<file path="config.mk">
export PLATFORM = ihp-sg13g2
export DESIGN_NAME = regfile_writeback
export DESIGN_NICKNAME = d
export VERILOG_FILES = /design/src/rtl/rv_core_pkg.sv /design/src/rtl/wb_fifo.sv /design/src/rtl/regfile_writeback.sv
export SDC_FILE = /design/constraint.sdc
export NUM_CORES = 1
export LEC_CHECK = 0
export BUFFER_PORTS_ARGS = -buffer_cell sg13g2_buf_2
export CORE_ASPECT_RATIO = 0.7
export CORE_UTILIZATION = 26
export CTS_BUF_LIST = sg13g2_buf_16
export CTS_CLUSTER_SIZE = 7
export DETAILED_ROUTE_END_ITERATION = 12
export PLACE_DENSITY_LB_ADDON = 0.15
export SLEW_MARGIN = 25
export SYNTH_ARGS = -nofsm -noshare
export SYNTH_HDL_FRONTEND = slang
export SYNTH_HIERARCHICAL = 1
export SYNTH_SLANG_ARGS = --single-unit
</file>
<file path="constraint.sdc">
create_clock -name clock -period 2.9 [get_ports clock]
set_input_delay 0.145 -clock clock [delete_from_list [all_inputs] [get_ports clock]]
set_output_delay 0.145 -clock clock [all_outputs]
set_load 0.02 [all_outputs]
</file>
<file path="src/rtl/rv_core_pkg.sv">
// Core-wide widths and RISC-V load funct3 encodings shared by the integer pipeline.
package rv_core_pkg;
    localparam int DATA_W = 32;
    localparam int ADDR_W = 5;

    localparam logic [2:0] F3_LB  = 3'b000;
    localparam logic [2:0] F3_LH  = 3'b001;
    localparam logic [2:0] F3_LW  = 3'b010;
    localparam logic [2:0] F3_LBU = 3'b100;
    localparam logic [2:0] F3_LHU = 3'b101;
endpackage

</file>
<file path="src/rtl/wb_fifo.sv">
// Synchronous FIFO for buffered load returns; read data is the head, valid while !empty_o.
// One cycle from push to visibility at the head; push ignored when full, pop ignored when empty.
module wb_fifo #(
    parameter int WIDTH = 42,
    parameter int DEPTH = 4,
    localparam int PTR_W = $clog2(DEPTH),
    localparam int CNT_W = $clog2(DEPTH) + 1
) (
    input  logic             clk_i,
    input  logic             rst_i,
    input  logic             push_i,
    input  logic [WIDTH-1:0] push_dat_i,
    input  logic             pop_i,
    output logic [WIDTH-1:0] pop_dat_o,
    output logic             full_o,
    output logic             empty_o,
    output logic [CNT_W-1:0] count_o
);
    logic [WIDTH-1:0] mem_q [DEPTH];
    logic [PTR_W-1:0] wr_ptr_q, wr_ptr_d;
    logic [PTR_W-1:0] rd_ptr_q, rd_ptr_d;
    logic [CNT_W-1:0] count_q, count_d;
    logic             do_push, do_pop;

    assign full_o    = (count_q == CNT_W'(DEPTH));
    assign empty_o   = (count_q == '0);
    assign count_o   = count_q;
    assign pop_dat_o = mem_q[rd_ptr_q];
    assign do_push   = push_i && !full_o;
    assign do_pop    = pop_i && !empty_o;

    // DEPTH is a power of two, so pointers wrap by plain overflow.
    always_comb begin
        wr_ptr_d = do_push ? wr_ptr_q + 1'b1 : wr_ptr_q;
        rd_ptr_d = do_pop  ? rd_ptr_q + 1'b1 : rd_ptr_q;
        count_d  = count_q;
        case ({do_push, do_pop})
            2'b10:   count_d = count_q + 1'b1;
            2'b01:   count_d = count_q - 1'b1;
            default: count_d = count_q;
        endcase
    end

    always_ff @(posedge clk_i) begin
        if (rst_i) begin
            wr_ptr_q <= '0;
            rd_ptr_q <= '0;
            count_q  <= '0;
        end else begin
            wr_ptr_q <= wr_ptr_d;
            rd_ptr_q <= rd_ptr_d;
            count_q  <= count_d;
        end
    end

    always_ff @(posedge clk_i) begin
        if (do_push) begin
            mem_q[wr_ptr_q] <= push_dat_i;
        end
    end
endmodule

</file>
<file path="src/rtl/regfile_writeback.sv">
// Register-file write port arbiter: ALU results direct, load returns buffered and extended.
// ALU result written 1 cycle after accept, loads 2 cycles after enqueue; both stall while the load buffer is full.
module regfile_writeback #(
    parameter int DATA_W     = rv_core_pkg::DATA_W,
    parameter int ADDR_W     = rv_core_pkg::ADDR_W,
    parameter int FIFO_DEPTH = 4,
    localparam int CNT_W     = $clog2(FIFO_DEPTH) + 1
) (
    input  logic              clock,
    input  logic              reset,
    input  logic              alu_valid,
    input  logic [ADDR_W-1:0] alu_rd,
    input  logic [DATA_W-1:0] alu_data,
    output logic              alu_ready,
    input  logic              lsu_valid,
    input  logic [ADDR_W-1:0] lsu_rd,
    input  logic [DATA_W-1:0] lsu_data,
    input  logic [2:0]        lsu_funct3,
    input  logic [1:0]        lsu_addr_lo,
    output logic              lsu_ready,
    output logic              regwrite,
    output logic [ADDR_W-1:0] write_reg,
    output logic [DATA_W-1:0] write_data,
    output logic [CNT_W-1:0]  fifo_count
);
    import rv_core_pkg::*;

    localparam int ENT_W = ADDR_W + 3 + 2 + DATA_W;

    function automatic logic [DATA_W-1:0] load_extend(input logic [DATA_W-1:0] w,
                                                      input logic [2:0]        f3,
                                                      input logic [1:0]        lo);
        logic [7:0]  b;
        logic [15:0] h;
        b = w[{lo, 3'b000} +: 8];
        h = w[{lo[1], 4'b0000} +: 16];
        case (f3)
            F3_LB:   load_extend = {{(DATA_W-8){b[7]}}, b};
            F3_LH:   load_extend = {{(DATA_W-16){h[15]}}, h};
            F3_LBU:  load_extend = {{(DATA_W-8){1'b0}}, b};
            F3_LHU:  load_extend = {{(DATA_W-16){1'b0}}, h};
            default: load_extend = w;
        endcase
    endfunction

    logic              fifo_full, fifo_empty, fifo_push, fifo_pop, issue_alu;
    logic [ENT_W-1:0]  head;
    logic [ADDR_W-1:0] head_rd;
    logic [2:0]        head_f3;
    logic [1:0]        head_lo;
    logic [DATA_W-1:0] head_dat;
    logic [ADDR_W-1:0] sel_rd;
    logic [DATA_W-1:0] sel_dat;

    logic              regwrite_q, regwrite_d;
    logic [ADDR_W-1:0] write_reg_q, write_reg_d;
    logic [DATA_W-1:0] write_data_q, write_data_d;

    wb_fifo #(
        .WIDTH (ENT_W),
        .DEPTH (FIFO_DEPTH)
    ) u_fifo (
        .clk_i      (clock),
        .rst_i      (reset),
        .push_i     (fifo_push),
        .push_dat_i ({lsu_rd, lsu_funct3, lsu_addr_lo, lsu_data}),
        .pop_i      (fifo_pop),
        .pop_dat_o  (head),
        .full_o     (fifo_full),
        .empty_o    (fifo_empty),
        .count_o    (fifo_count)
    );

    assign {head_rd, head_f3, head_lo, head_dat} = head;

    // A full buffer always wins the port so the ALU cannot starve loads forever.
    assign lsu_ready = !fifo_full;
    assign alu_ready = !fifo_full;
    assign fifo_push = lsu_valid && !fifo_full;
    assign issue_alu = alu_valid && !fifo_full;
    assign fifo_pop  = fifo_full || (!alu_valid && !fifo_empty);

    always_comb begin
        sel_rd  = alu_rd;
        sel_dat = alu_data;
        if (!issue_alu) begin
            sel_rd  = head_rd;
            sel_dat = load_extend(head_dat, head_f3, head_lo);
        end
        regwrite_d   = (issue_alu || fifo_pop) && (sel_rd != '0);
        write_reg_d  = regwrite_d ? sel_rd  : write_reg_q;
        write_data_d = regwrite_d ? sel_dat : write_data_q;
    end

    always_ff @(posedge clock) begin
        if (reset) begin
            regwrite_q   <= 1'b0;
            write_reg_q  <= '0;
            write_data_q <= '0;
        end else begin
            regwrite_q   <= regwrite_d;
            write_reg_q  <= write_reg_d;
            write_data_q <= write_data_d;
        end
    end

    assign regwrite   = regwrite_q;
    assign write_reg  = write_reg_q;
    assign write_data = write_data_q;
endmodule
</file>
<file path="ihp-sg13g2_excerpts/config.mk">
# Excerpt of ihp-sg13g2/config.mk
# The design's config.mk overrides what is set with ?=.
export DONT_USE_CELLS += \
sg13g2_lgcp_1 \
sg13g2_sighold \
sg13g2_slgcp_1 \
sg13g2_dfrbp_2
export MIN_ROUTING_LAYER    ?= Metal2
export MAX_ROUTING_LAYER    ?= Metal5
</file>
<file path="ihp-sg13g2_excerpts/tech.lef">
# Excerpt of ihp-sg13g2/lef/sg13g2_tech.lef
LAYER Metal2
  TYPE ROUTING ;
  DIRECTION VERTICAL ;
  PITCH 0.48 ;
  WIDTH 0.20 ;
END Metal2
LAYER Metal3
  TYPE ROUTING ;
  DIRECTION HORIZONTAL ;
  PITCH 0.42 ;
  WIDTH 0.20 ;
END Metal3
LAYER Metal4
  TYPE ROUTING ;
  DIRECTION VERTICAL ;
  PITCH 0.48 ;
  WIDTH 0.20 ;
END Metal4
LAYER Metal5
  TYPE ROUTING ;
  DIRECTION HORIZONTAL ;
  PITCH 0.42 ;
  WIDTH 0.20 ;
END Metal5
# Excerpt of ihp-sg13g2/lef/sg13g2_stdcell.lef
SITE CoreSite
  CLASS CORE ;
  SIZE 0.48 BY 3.78 ;
END CoreSite
</file>
<file path="ihp-sg13g2_excerpts/setRC.tcl">
# Excerpt of ihp-sg13g2/setRC.tcl
# kohm/um and pF/um, for estimates until the routed wires are extracted.
set_layer_rc -layer Metal2 -resistance 2.53519E-03 -capacitance 1.69121E-04
set_layer_rc -layer Metal3 -resistance 1.54329E-03 -capacitance 1.82832E-04
set_layer_rc -layer Metal4 -resistance 6.31424E-04 -capacitance 1.66454E-04
set_layer_rc -layer Metal5 -resistance 6.84051E-04 -capacitance 8.57431E-05
set_wire_rc -signal -resistance 2.07259E-03 -capacitance 1.73072E-04
set_wire_rc -clock -resistance 2.48603E-03 -capacitance 1.44812E-04
</file>
<file path="ihp-sg13g2_excerpts/cells.lib">
/* Excerpt of the cell library that the flow read, with its values unchanged. Cells: for some kinds
   of gate, the type with the most total area after synthesis. It also covers part of the worst
   setup path after layout. Delay tables are given for some arcs of that path, cut to the rows and
   columns near its slews and loads. Of an arc's conditions, only those that set its delay on the
   path are kept. Further tables are examples, with their first few index points only. Other cells,
   attributes and tables are omitted. */
/* ihp-sg13g2/lib/sg13g2_stdcell_typ_1p20V_25C.lib */
library (sg13g2_stdcell_typ_1p20V_25C) {
  delay_model : table_lookup;
  capacitive_load_unit (1,pf);
  leakage_power_unit : "1pW";
  time_unit : "1ns";
  voltage_unit : "1V";
  input_threshold_pct_fall : 50;
  input_threshold_pct_rise : 50;
  nom_temperature : 25;
  nom_voltage : 1.2;
  output_threshold_pct_fall : 50;
  output_threshold_pct_rise : 50;
  slew_lower_threshold_pct_fall : 20;
  slew_lower_threshold_pct_rise : 20;
  slew_upper_threshold_pct_fall : 80;
  slew_upper_threshold_pct_rise : 80;
  operating_conditions (sg13g2_stdcell_typ_1p20V_25C) {
    process : 1;
    temperature : 25;
    voltage : 1.2;
  }
  power_lut_template (POWER_7x7ds1) {
    variable_1 : input_transition_time;
    variable_2 : total_output_net_capacitance;
  }
  lu_table_template (TIMING_DELAY_7x7ds1) {
    variable_1 : input_net_transition;
    variable_2 : total_output_net_capacitance;
  }
  power_lut_template (passive_POWER_7x1ds1) {
    variable_1 : input_transition_time;
  }
  cell (sg13g2_a21oi_2) {
    area : 14.5152;
    pin (Y) {
      direction : "output";
      function : "!((A1*A2)+B1)";
      timing () {
        related_pin : "B1";
        timing_sense : negative_unate;
        timing_type : combinational;
        when : "(A1 * !A2)";
        cell_fall (TIMING_DELAY_7x7ds1) {
          index_1 ("0.174, 0.3294");
          index_2 ("0.001, 0.0468");
          values ( \
            "0.0497939, 0.154382", \
            "0.0622819, 0.205823" \
          );
        }
      }
    }
    pin (A1) {
      direction : "input";
      capacitance : 0.00581304;
    }
    pin (A2) {
      direction : "input";
      capacitance : 0.00608028;
    }
    pin (B1) {
      direction : "input";
      capacitance : 0.00564011;
    }
  }
  cell (sg13g2_and4_1) {
    area : 14.5152;
    pin (X) {
      direction : "output";
      function : "(A*B*C*D)";
      timing () {
        related_pin : "C";
        timing_sense : positive_unate;
        timing_type : combinational;
        cell_rise (TIMING_DELAY_7x7ds1) {
          index_1 ("0.0186, 0.0966, 0.174");
          index_2 ("0.001, 0.0234, 0.039");
          values ( \
            "0.135677, 0.218892, 0.264012", \
            "0.163985, 0.247489, 0.292928", \
            "0.185561, 0.270213, 0.315775" \
          );
        }
      }
    }
    pin (A) {
      direction : "input";
      capacitance : 0.00236977;
    }
    pin (B) {
      direction : "input";
      capacitance : 0.00249579;
    }
    pin (C) {
      direction : "input";
      capacitance : 0.00249119;
    }
    pin (D) {
      direction : "input";
      capacitance : 0.00249915;
    }
  }
  cell (sg13g2_buf_1) {
    area : 7.2576;
    pin (X) {
      direction : "output";
      function : "A";
      timing () {
        related_pin : "A";
        timing_sense : positive_unate;
        timing_type : combinational;
        cell_rise (TIMING_DELAY_7x7ds1) {
          index_1 ("0.174, 0.3294");
          index_2 ("0.039, 0.0648, 0.108");
          values ( \
            "0.214343, 0.286279, 0.406452", \
            "0.246186, 0.317797, 0.437829" \
          );
        }
      }
    }
    pin (A) {
      direction : "input";
      capacitance : 0.00226339;
    }
  }
  cell (sg13g2_buf_16) {
    area : 45.36;
    cell_leakage_power : 1385.39;
    pin (X) {
      direction : "output";
      function : "A";
    }
    pin (A) {
      direction : "input";
      capacitance : 0.0170499;
    }
  }
  cell (sg13g2_dfrbpq_1) {
    area : 48.9888;
    cell_leakage_power : 510.516;
    pin (Q) {
      direction : "output";
      function : "IQ";
      timing () {
        related_pin : "CLK";
        timing_sense : non_unate;
        timing_type : rising_edge;
        cell_rise (TIMING_DELAY_7x7ds1) {
          index_1 ("0.0186, 0.0966, 0.174");
          index_2 ("0.039, 0.0648, 0.108");
          values ( \
            "0.264872, 0.336742, 0.456284", \
            "0.303134, 0.374646, 0.494267", \
            "0.328671, 0.400172, 0.519756" \
          );
        }
      }
    }
    pin (CLK) {
      direction : "input";
      capacitance : 0.00276968;
      internal_power () {
        rise_power (passive_POWER_7x1ds1) {
          index_1 ("0.0186, 0.0966, 0.174");
          values ( \
            "0.0110468, 0.0106605, 0.0106869" \
          );
        }
      }
    }
    pin (D) {
      direction : "input";
      capacitance : 0.00141962;
    }
    pin (RESET_B) {
      direction : "input";
      capacitance : 0.00508666;
    }
    ff (IQ,IQN) {
      clear : "RESET_B'";
      clocked_on : "CLK";
      next_state : "D";
    }
  }
  cell (sg13g2_mux2_1) {
    area : 18.144;
    cell_leakage_power : 246.339;
    pin (X) {
      direction : "output";
      function : "(!S*A0)+(S*A1)";
      internal_power () {
        related_pin : "S";
        rise_power (POWER_7x7ds1) {
          index_1 ("0.0186, 0.0966");
          index_2 ("0.001, 0.0234");
          values ( \
            "0.00907677, 0.00945737", \
            "0.00898543, 0.00934673" \
          );
        }
      }
    }
    pin (A0) {
      direction : "input";
      capacitance : 0.00278055;
    }
    pin (A1) {
      direction : "input";
      capacitance : 0.00288461;
    }
    pin (S) {
      direction : "input";
      capacitance : 0.00505031;
    }
  }
  cell (sg13g2_mux4_1) {
    area : 38.1024;
    pin (X) {
      direction : "output";
      function : "(A0*(!S0*!S1))+(A1*(S0*!S1))+(A2*(!S0*S1))+(A3*(S0*S1))";
      timing () {
        related_pin : "S0";
        timing_sense : negative_unate;
        timing_type : combinational;
        when : "(A2 * !A3 * S1)";
        cell_fall (TIMING_DELAY_7x7ds1) {
          index_1 ("0.0966, 0.174, 0.3294, 0.6408");
          index_2 ("0.001, 0.0234");
          values ( \
            "0.234428, 0.315231", \
            "0.259685, 0.3404", \
            "0.296848, 0.377372", \
            "0.352369, 0.433161" \
          );
        }
      }
    }
    pin (A0) {
      direction : "input";
      capacitance : 0.0027824;
    }
    pin (A1) {
      direction : "input";
      capacitance : 0.00275974;
    }
    pin (A2) {
      direction : "input";
      capacitance : 0.00278105;
    }
    pin (A3) {
      direction : "input";
      capacitance : 0.00284281;
    }
    pin (S0) {
      direction : "input";
      capacitance : 0.00824878;
    }
    pin (S1) {
      direction : "input";
      capacitance : 0.00501805;
    }
  }
  cell (sg13g2_nand3_1) {
    area : 9.072;
    cell_leakage_power : 87.1848;
    pin (Y) {
      direction : "output";
      function : "!(A*B*C)";
    }
    pin (A) {
      direction : "input";
      capacitance : 0.00287977;
    }
    pin (B) {
      direction : "input";
      capacitance : 0.00300949;
    }
    pin (C) {
      direction : "input";
      capacitance : 0.00297917;
    }
  }
  cell (sg13g2_o21ai_1) {
    area : 9.072;
    pin (Y) {
      direction : "output";
      function : "!((A1+A2)*B1)";
      timing () {
        related_pin : "A1";
        timing_sense : negative_unate;
        timing_type : combinational;
        cell_rise (TIMING_DELAY_7x7ds1) {
          index_1 ("0.0186, 0.0966, 0.174");
          index_2 ("0.001, 0.0234");
          values ( \
            "0.0668415, 0.223627", \
            "0.0953483, 0.256032", \
            "0.113884, 0.283765" \
          );
        }
      }
    }
    pin (A1) {
      direction : "input";
      capacitance : 0.00337155;
    }
    pin (A2) {
      direction : "input";
      capacitance : 0.0033406;
    }
    pin (B1) {
      direction : "input";
      capacitance : 0.00320963;
    }
  }
  cell (sg13g2_or3_1) {
    area : 12.7008;
    pin (X) {
      direction : "output";
      function : "(A+B+C)";
      timing () {
        related_pin : "A";
        timing_sense : positive_unate;
        timing_type : combinational;
        cell_rise (TIMING_DELAY_7x7ds1) {
          index_1 ("0.0186, 0.0966");
          index_2 ("0.0234, 0.039, 0.0648, 0.108");
          values ( \
            "0.132197, 0.175907, 0.247575, 0.367481", \
            "0.173477, 0.217147, 0.288899, 0.408647" \
          );
        }
      }
    }
    pin (A) {
      direction : "input";
      capacitance : 0.00259423;
    }
    pin (B) {
      direction : "input";
      capacitance : 0.00252763;
    }
    pin (C) {
      direction : "input";
      capacitance : 0.00240308;
    }
  }
}
</file>
# Cells and area after synthesis, for the excerpt's cell types
# synth_cells_by_type
cell_type,count,area_um2
dfrbpq_1,215,10532.6
mux2_1,183,3320.4
mux4_1,42,1600.3
buf_16,11,499.0
nand3_1,40,362.9
o21ai_1,36,326.6
buf_1,23,166.9
a21oi_2,10,145.2
or3_1,3,38.1
and4_1,2,29.0
other types (28),222,2512.6
total,787,19533.5

# Worst setup path after layout, arc by arc
# Loads are pin plus wire capacitance. Wire resistance can move a delay away from a plain table lookup.
# layout_launch
path_kind,register to register
launch_clock_arrival_ns,0.2539
# layout_path_arcs
cell_type,pins,edges,input_wire_delay_ns,input_transition_ns,load_cap_pF,cell_delay_ns
dfrbpq_1,CLK->Q,rise->rise,0.0000,0.0232,0.0604,0.3263
buf_2,A->X,rise->rise,0.0010,0.2487,0.0959,0.2754
mux4_1,S0->X,rise->fall,0.0030,0.2007,0.0216,0.3400
mux2_1,S->X,fall->rise,0.0003,0.1013,0.0119,0.1838
and4_1,C->X,rise->rise,0.0000,0.0656,0.0106,0.1886
or3_1,A->X,rise->rise,0.0001,0.0663,0.0479,0.2245
buf_1,A->X,rise->rise,0.0024,0.1991,0.0695,0.3037
a21oi_2,B1->Y,rise->fall,0.0010,0.2866,0.0053,0.0713
o21ai_1,A1->Y,fall->rise,0.0001,0.0764,0.0041,0.1101
# layout_path_end
arrival_time_ns,2.2854
required_time_ns,3.0242
path_slack_ns,0.7388

==> results.sh <==
export IMPL_outcome="finished clean"
export IMPL_use_metal3=0.101
export IMPL_synth_compound_area_frac=0.0636
export IMPL_fmax_mhz=463
export IMPL_area_delta_synth_final_pct=20.1
export IMPL_p_per_area_mw_per_mm2=418
export IMPL_finalCritPeriodShare=0.745
export IMPL_criticalPathCategory="flop to flop"
export IMPL_peakVddDrop_v=0.00299
export IMPL_grt_max_degree=9
export IMPL_dp_hpwl_mm=32.9
export IMPL_worstPathArrival_ns=2.29
export IMPL_worst_path_dominant_cell_family="buffers and inverters"
export IMPL_dr_first_iter_drc_count=279
export IMPL_grt_pass1_vias=7618
export IMPL_fill_cells=4750
export IMPL_fin_setup_tns_ns=0
export IMPL_cp_buffers_inverters=2
export IMPL_vias_per_cell=5.69
export IMPL_root_buffer="buf_16"
export IMPL_ys_seq_elements=215
export IMPL_pin_count=126
export IMPL_postRouteAntennaNets=0
export IMPL_timing_hold_violations_final=0
export IMPL_final_cell_count_no_fill=1177
export IMPL_seqCellArea_mm2=0.0105
export IMPL_synth_area_per_cell_um2=24.8
export IMPL_grt_use_metal2=0.131
export IMPL_layout_drive_gt1_share=0.175
export IMPL_worst_path_max_fanout=8
export IMPL_use_metal4=0.000672
export IMPL_largest_reg_flops=168
export IMPL_synth_mux_area_fraction=0.252
export IMPL_cts_resized_gates=0
export IMPL_grt_pass1_wl_mm=61.2
export IMPL_antenna_found_initial=0
export IMPL_antenna_cells=0
export IMPL_vias=6699
export IMPL_grt_overflow_total=0
export IMPL_synth_top_area_frac=0.539
export IMPL_synth_ff_type="dfrbpq_1"
export IMPL_syn_inst=787
export IMPL_die_w_um=363
export IMPL_die_h_um=264
export IMPL_yosysUniqueCellTypes=38
export IMPL_place_congestion=0.458
export IMPL_core_mm2=0.0741
export IMPL_cts_hold_buffers_added=0
export IMPL_synthXorXnorAreaFrac=0.00223
export IMPL_end_kind="flop"
export IMPL_setup_violations=0
export IMPL_synth_simple_area_share=0.0725
export IMPL_drc=0
export IMPL_synth_warnings=4
export IMPL_yosysSeqAreaShare=0.539
export IMPL_cts_setup_buffers=0
export IMPL_grt_busiest_layer="Metal2"
export IMPL_p_leak_nw=3320
export IMPL_cts_htree_levels=3
export IMPL_clk_latency_ns=0.26
export IMPL_synthTopCellsByArea="dfrbpq_1, mux2_1, mux4_1"
export IMPL_period_minus_slack_ns=2.16
export IMPL_port_buffers=125
export IMPL_slew_viol_final=0
export IMPL_initial_core_util=0.263
export IMPL_multi_input_area_mm2=0.00762
export IMPL_final_net_count=1260
export IMPL_total_power_mw=9.80
export IMPL_tritoncts="done"
export IMPL_final_cell_mix="dfrbpq_1, tiehi, mux2_1"
export IMPL_min_path_type="primary input to flop"
export IMPL_crit_path_top_delay_cell="mux4_1"
export IMPL_fp_dieArea_mm2=0.0958
export IMPL_slowest_delay_ns=0.34
export IMPL_path_clk_slew_ns=0.02
export IMPL_std_cell_rows=60
export IMPL_clkSinkCount=215
export IMPL_fin_area_mm2=0.0235
export IMPL_clock_skew_ns=0.00576
export IMPL_place_area_mm2=0.0216
export IMPL_maxCapViolations=0
export IMPL_rsz0062_at_grt="no"
export IMPL_netlist_area_mm2=0.0195
export IMPL_wire_per_inst_um=35.9
export IMPL_cp_start_kind="flop"
export IMPL_drv_fanout=0
export IMPL_final_core_util=0.316
export IMPL_tightest_slew_ns=0.429
export IMPL_dp_cells=1135
export IMPL_grt_usage=0.0577
export IMPL_synth_comb_area_leader="multiplexers"
export IMPL_tritoncts_num_buffers=40
export IMPL_crit_required_ns=3.02
export IMPL_drtPass1Iterations=4
export IMPL_crit_chain="buf_2, mux4_1, mux2_1, and4_1, or3_1, buf_1, a21oi_2, o21ai_1"
export IMPL_routed_wirelength_mm=42.3
export IMPL_nWellTaps=0
export IMPL_relSlewSlack=0.829
export IMPL_synth_area_leader_cell="dfrbpq_1"
export IMPL_clk_path_buf_depth=3
worst paths after layout:
kind	start	end	slack, ns	cells after the start
worst max-delay path	flop	write_data[23]$_SDFFE_PP0P_	0.74	8
worst min-delay path	lsu_data[1]	u_fifo/mem_q[3][1]$_DFFE_PP_	0.10	2
worst max register to register	flop	write_data[23]$_SDFFE_PP0P_	0.74	8
worst min register to register	write_data[22]$_SDFFE_PP0P_	write_data[22]$_SDFFE_PP0P_	0.29	2
metrics by stage:
step	worst slack, ns	hold slack (ns)
after floorplan	1.16	0.274
after global placement	0.780	0.282
after detailed placement	0.720	0.285
after CTS	0.736	0.0480
after global routing	0.567	0.0630
final	0.739	0.102
power by group:
part           total [mW]  internal [mW]  switching, mW
clock network        3.06           2.06          0.997
registers            5.37           5.09          0.279
logic                1.37          0.747          0.625
total                9.80           7.90           1.90
cell type report:
| cell class | count | area share |
|---|---|---|
| inverter | 18 | 0.00472 |
| clock inverter | 1 | 0.000309 |
| clock buffer | 41 | 0.0793 |
| multi-input combinational | 487 | 0.325 |
| tie | 215 | 0.0665 |
| timing repair buffer | 200 | 0.0752 |
| sequential | 215 | 0.449 |
metal layers:
metal   routed length (um)  vias to the layer above  share of wire
Metal4                 255                        0         0.0060
Metal3               19900                       37           0.47
Metal1                   -                     3663              -
Metal5                   0                        -              0
Metal2               22100                     2999           0.52
kinds of logic (layout without fill, tap and decap cells):
group,Yosys count,after routing
other,2,215
muxes,225,225
and+or+nand+nor,145,145
xor gates and xnor gates,3,3
DFF,215,215
AOI/OAI and AO/OA,114,114
buffers and inverters,83,260
cells in the mapped netlist, types with 3 or more instances:
| master | n |
|---|---|
| dfrbpq_1 | 215 |
| a21oi_1 | 26 |
| nand3b_1 | 10 |
| a21o_1 | 25 |
| mux2_1 | 183 |
| nor3_2 | 4 |
| nand2_1 | 11 |
| buf_8 | 20 |
| inv_1 | 17 |
| a22oi_1 | 8 |
| buf_2 | 8 |
| buf_16 | 11 |
| nor2b_1 | 12 |
| buf_4 | 3 |
| a221oi_1 | 9 |
| mux4_1 | 42 |
| a21oi_2 | 10 |
| nor2b_2 | 3 |
| nor2_1 | 19 |
| buf_1 | 23 |
| nor3_1 | 8 |
| or3_1 | 3 |
| nand3_1 | 40 |
| nand2b_1 | 20 |
| o21ai_1 | 36 |
Power figures use the tool's default switching activity.
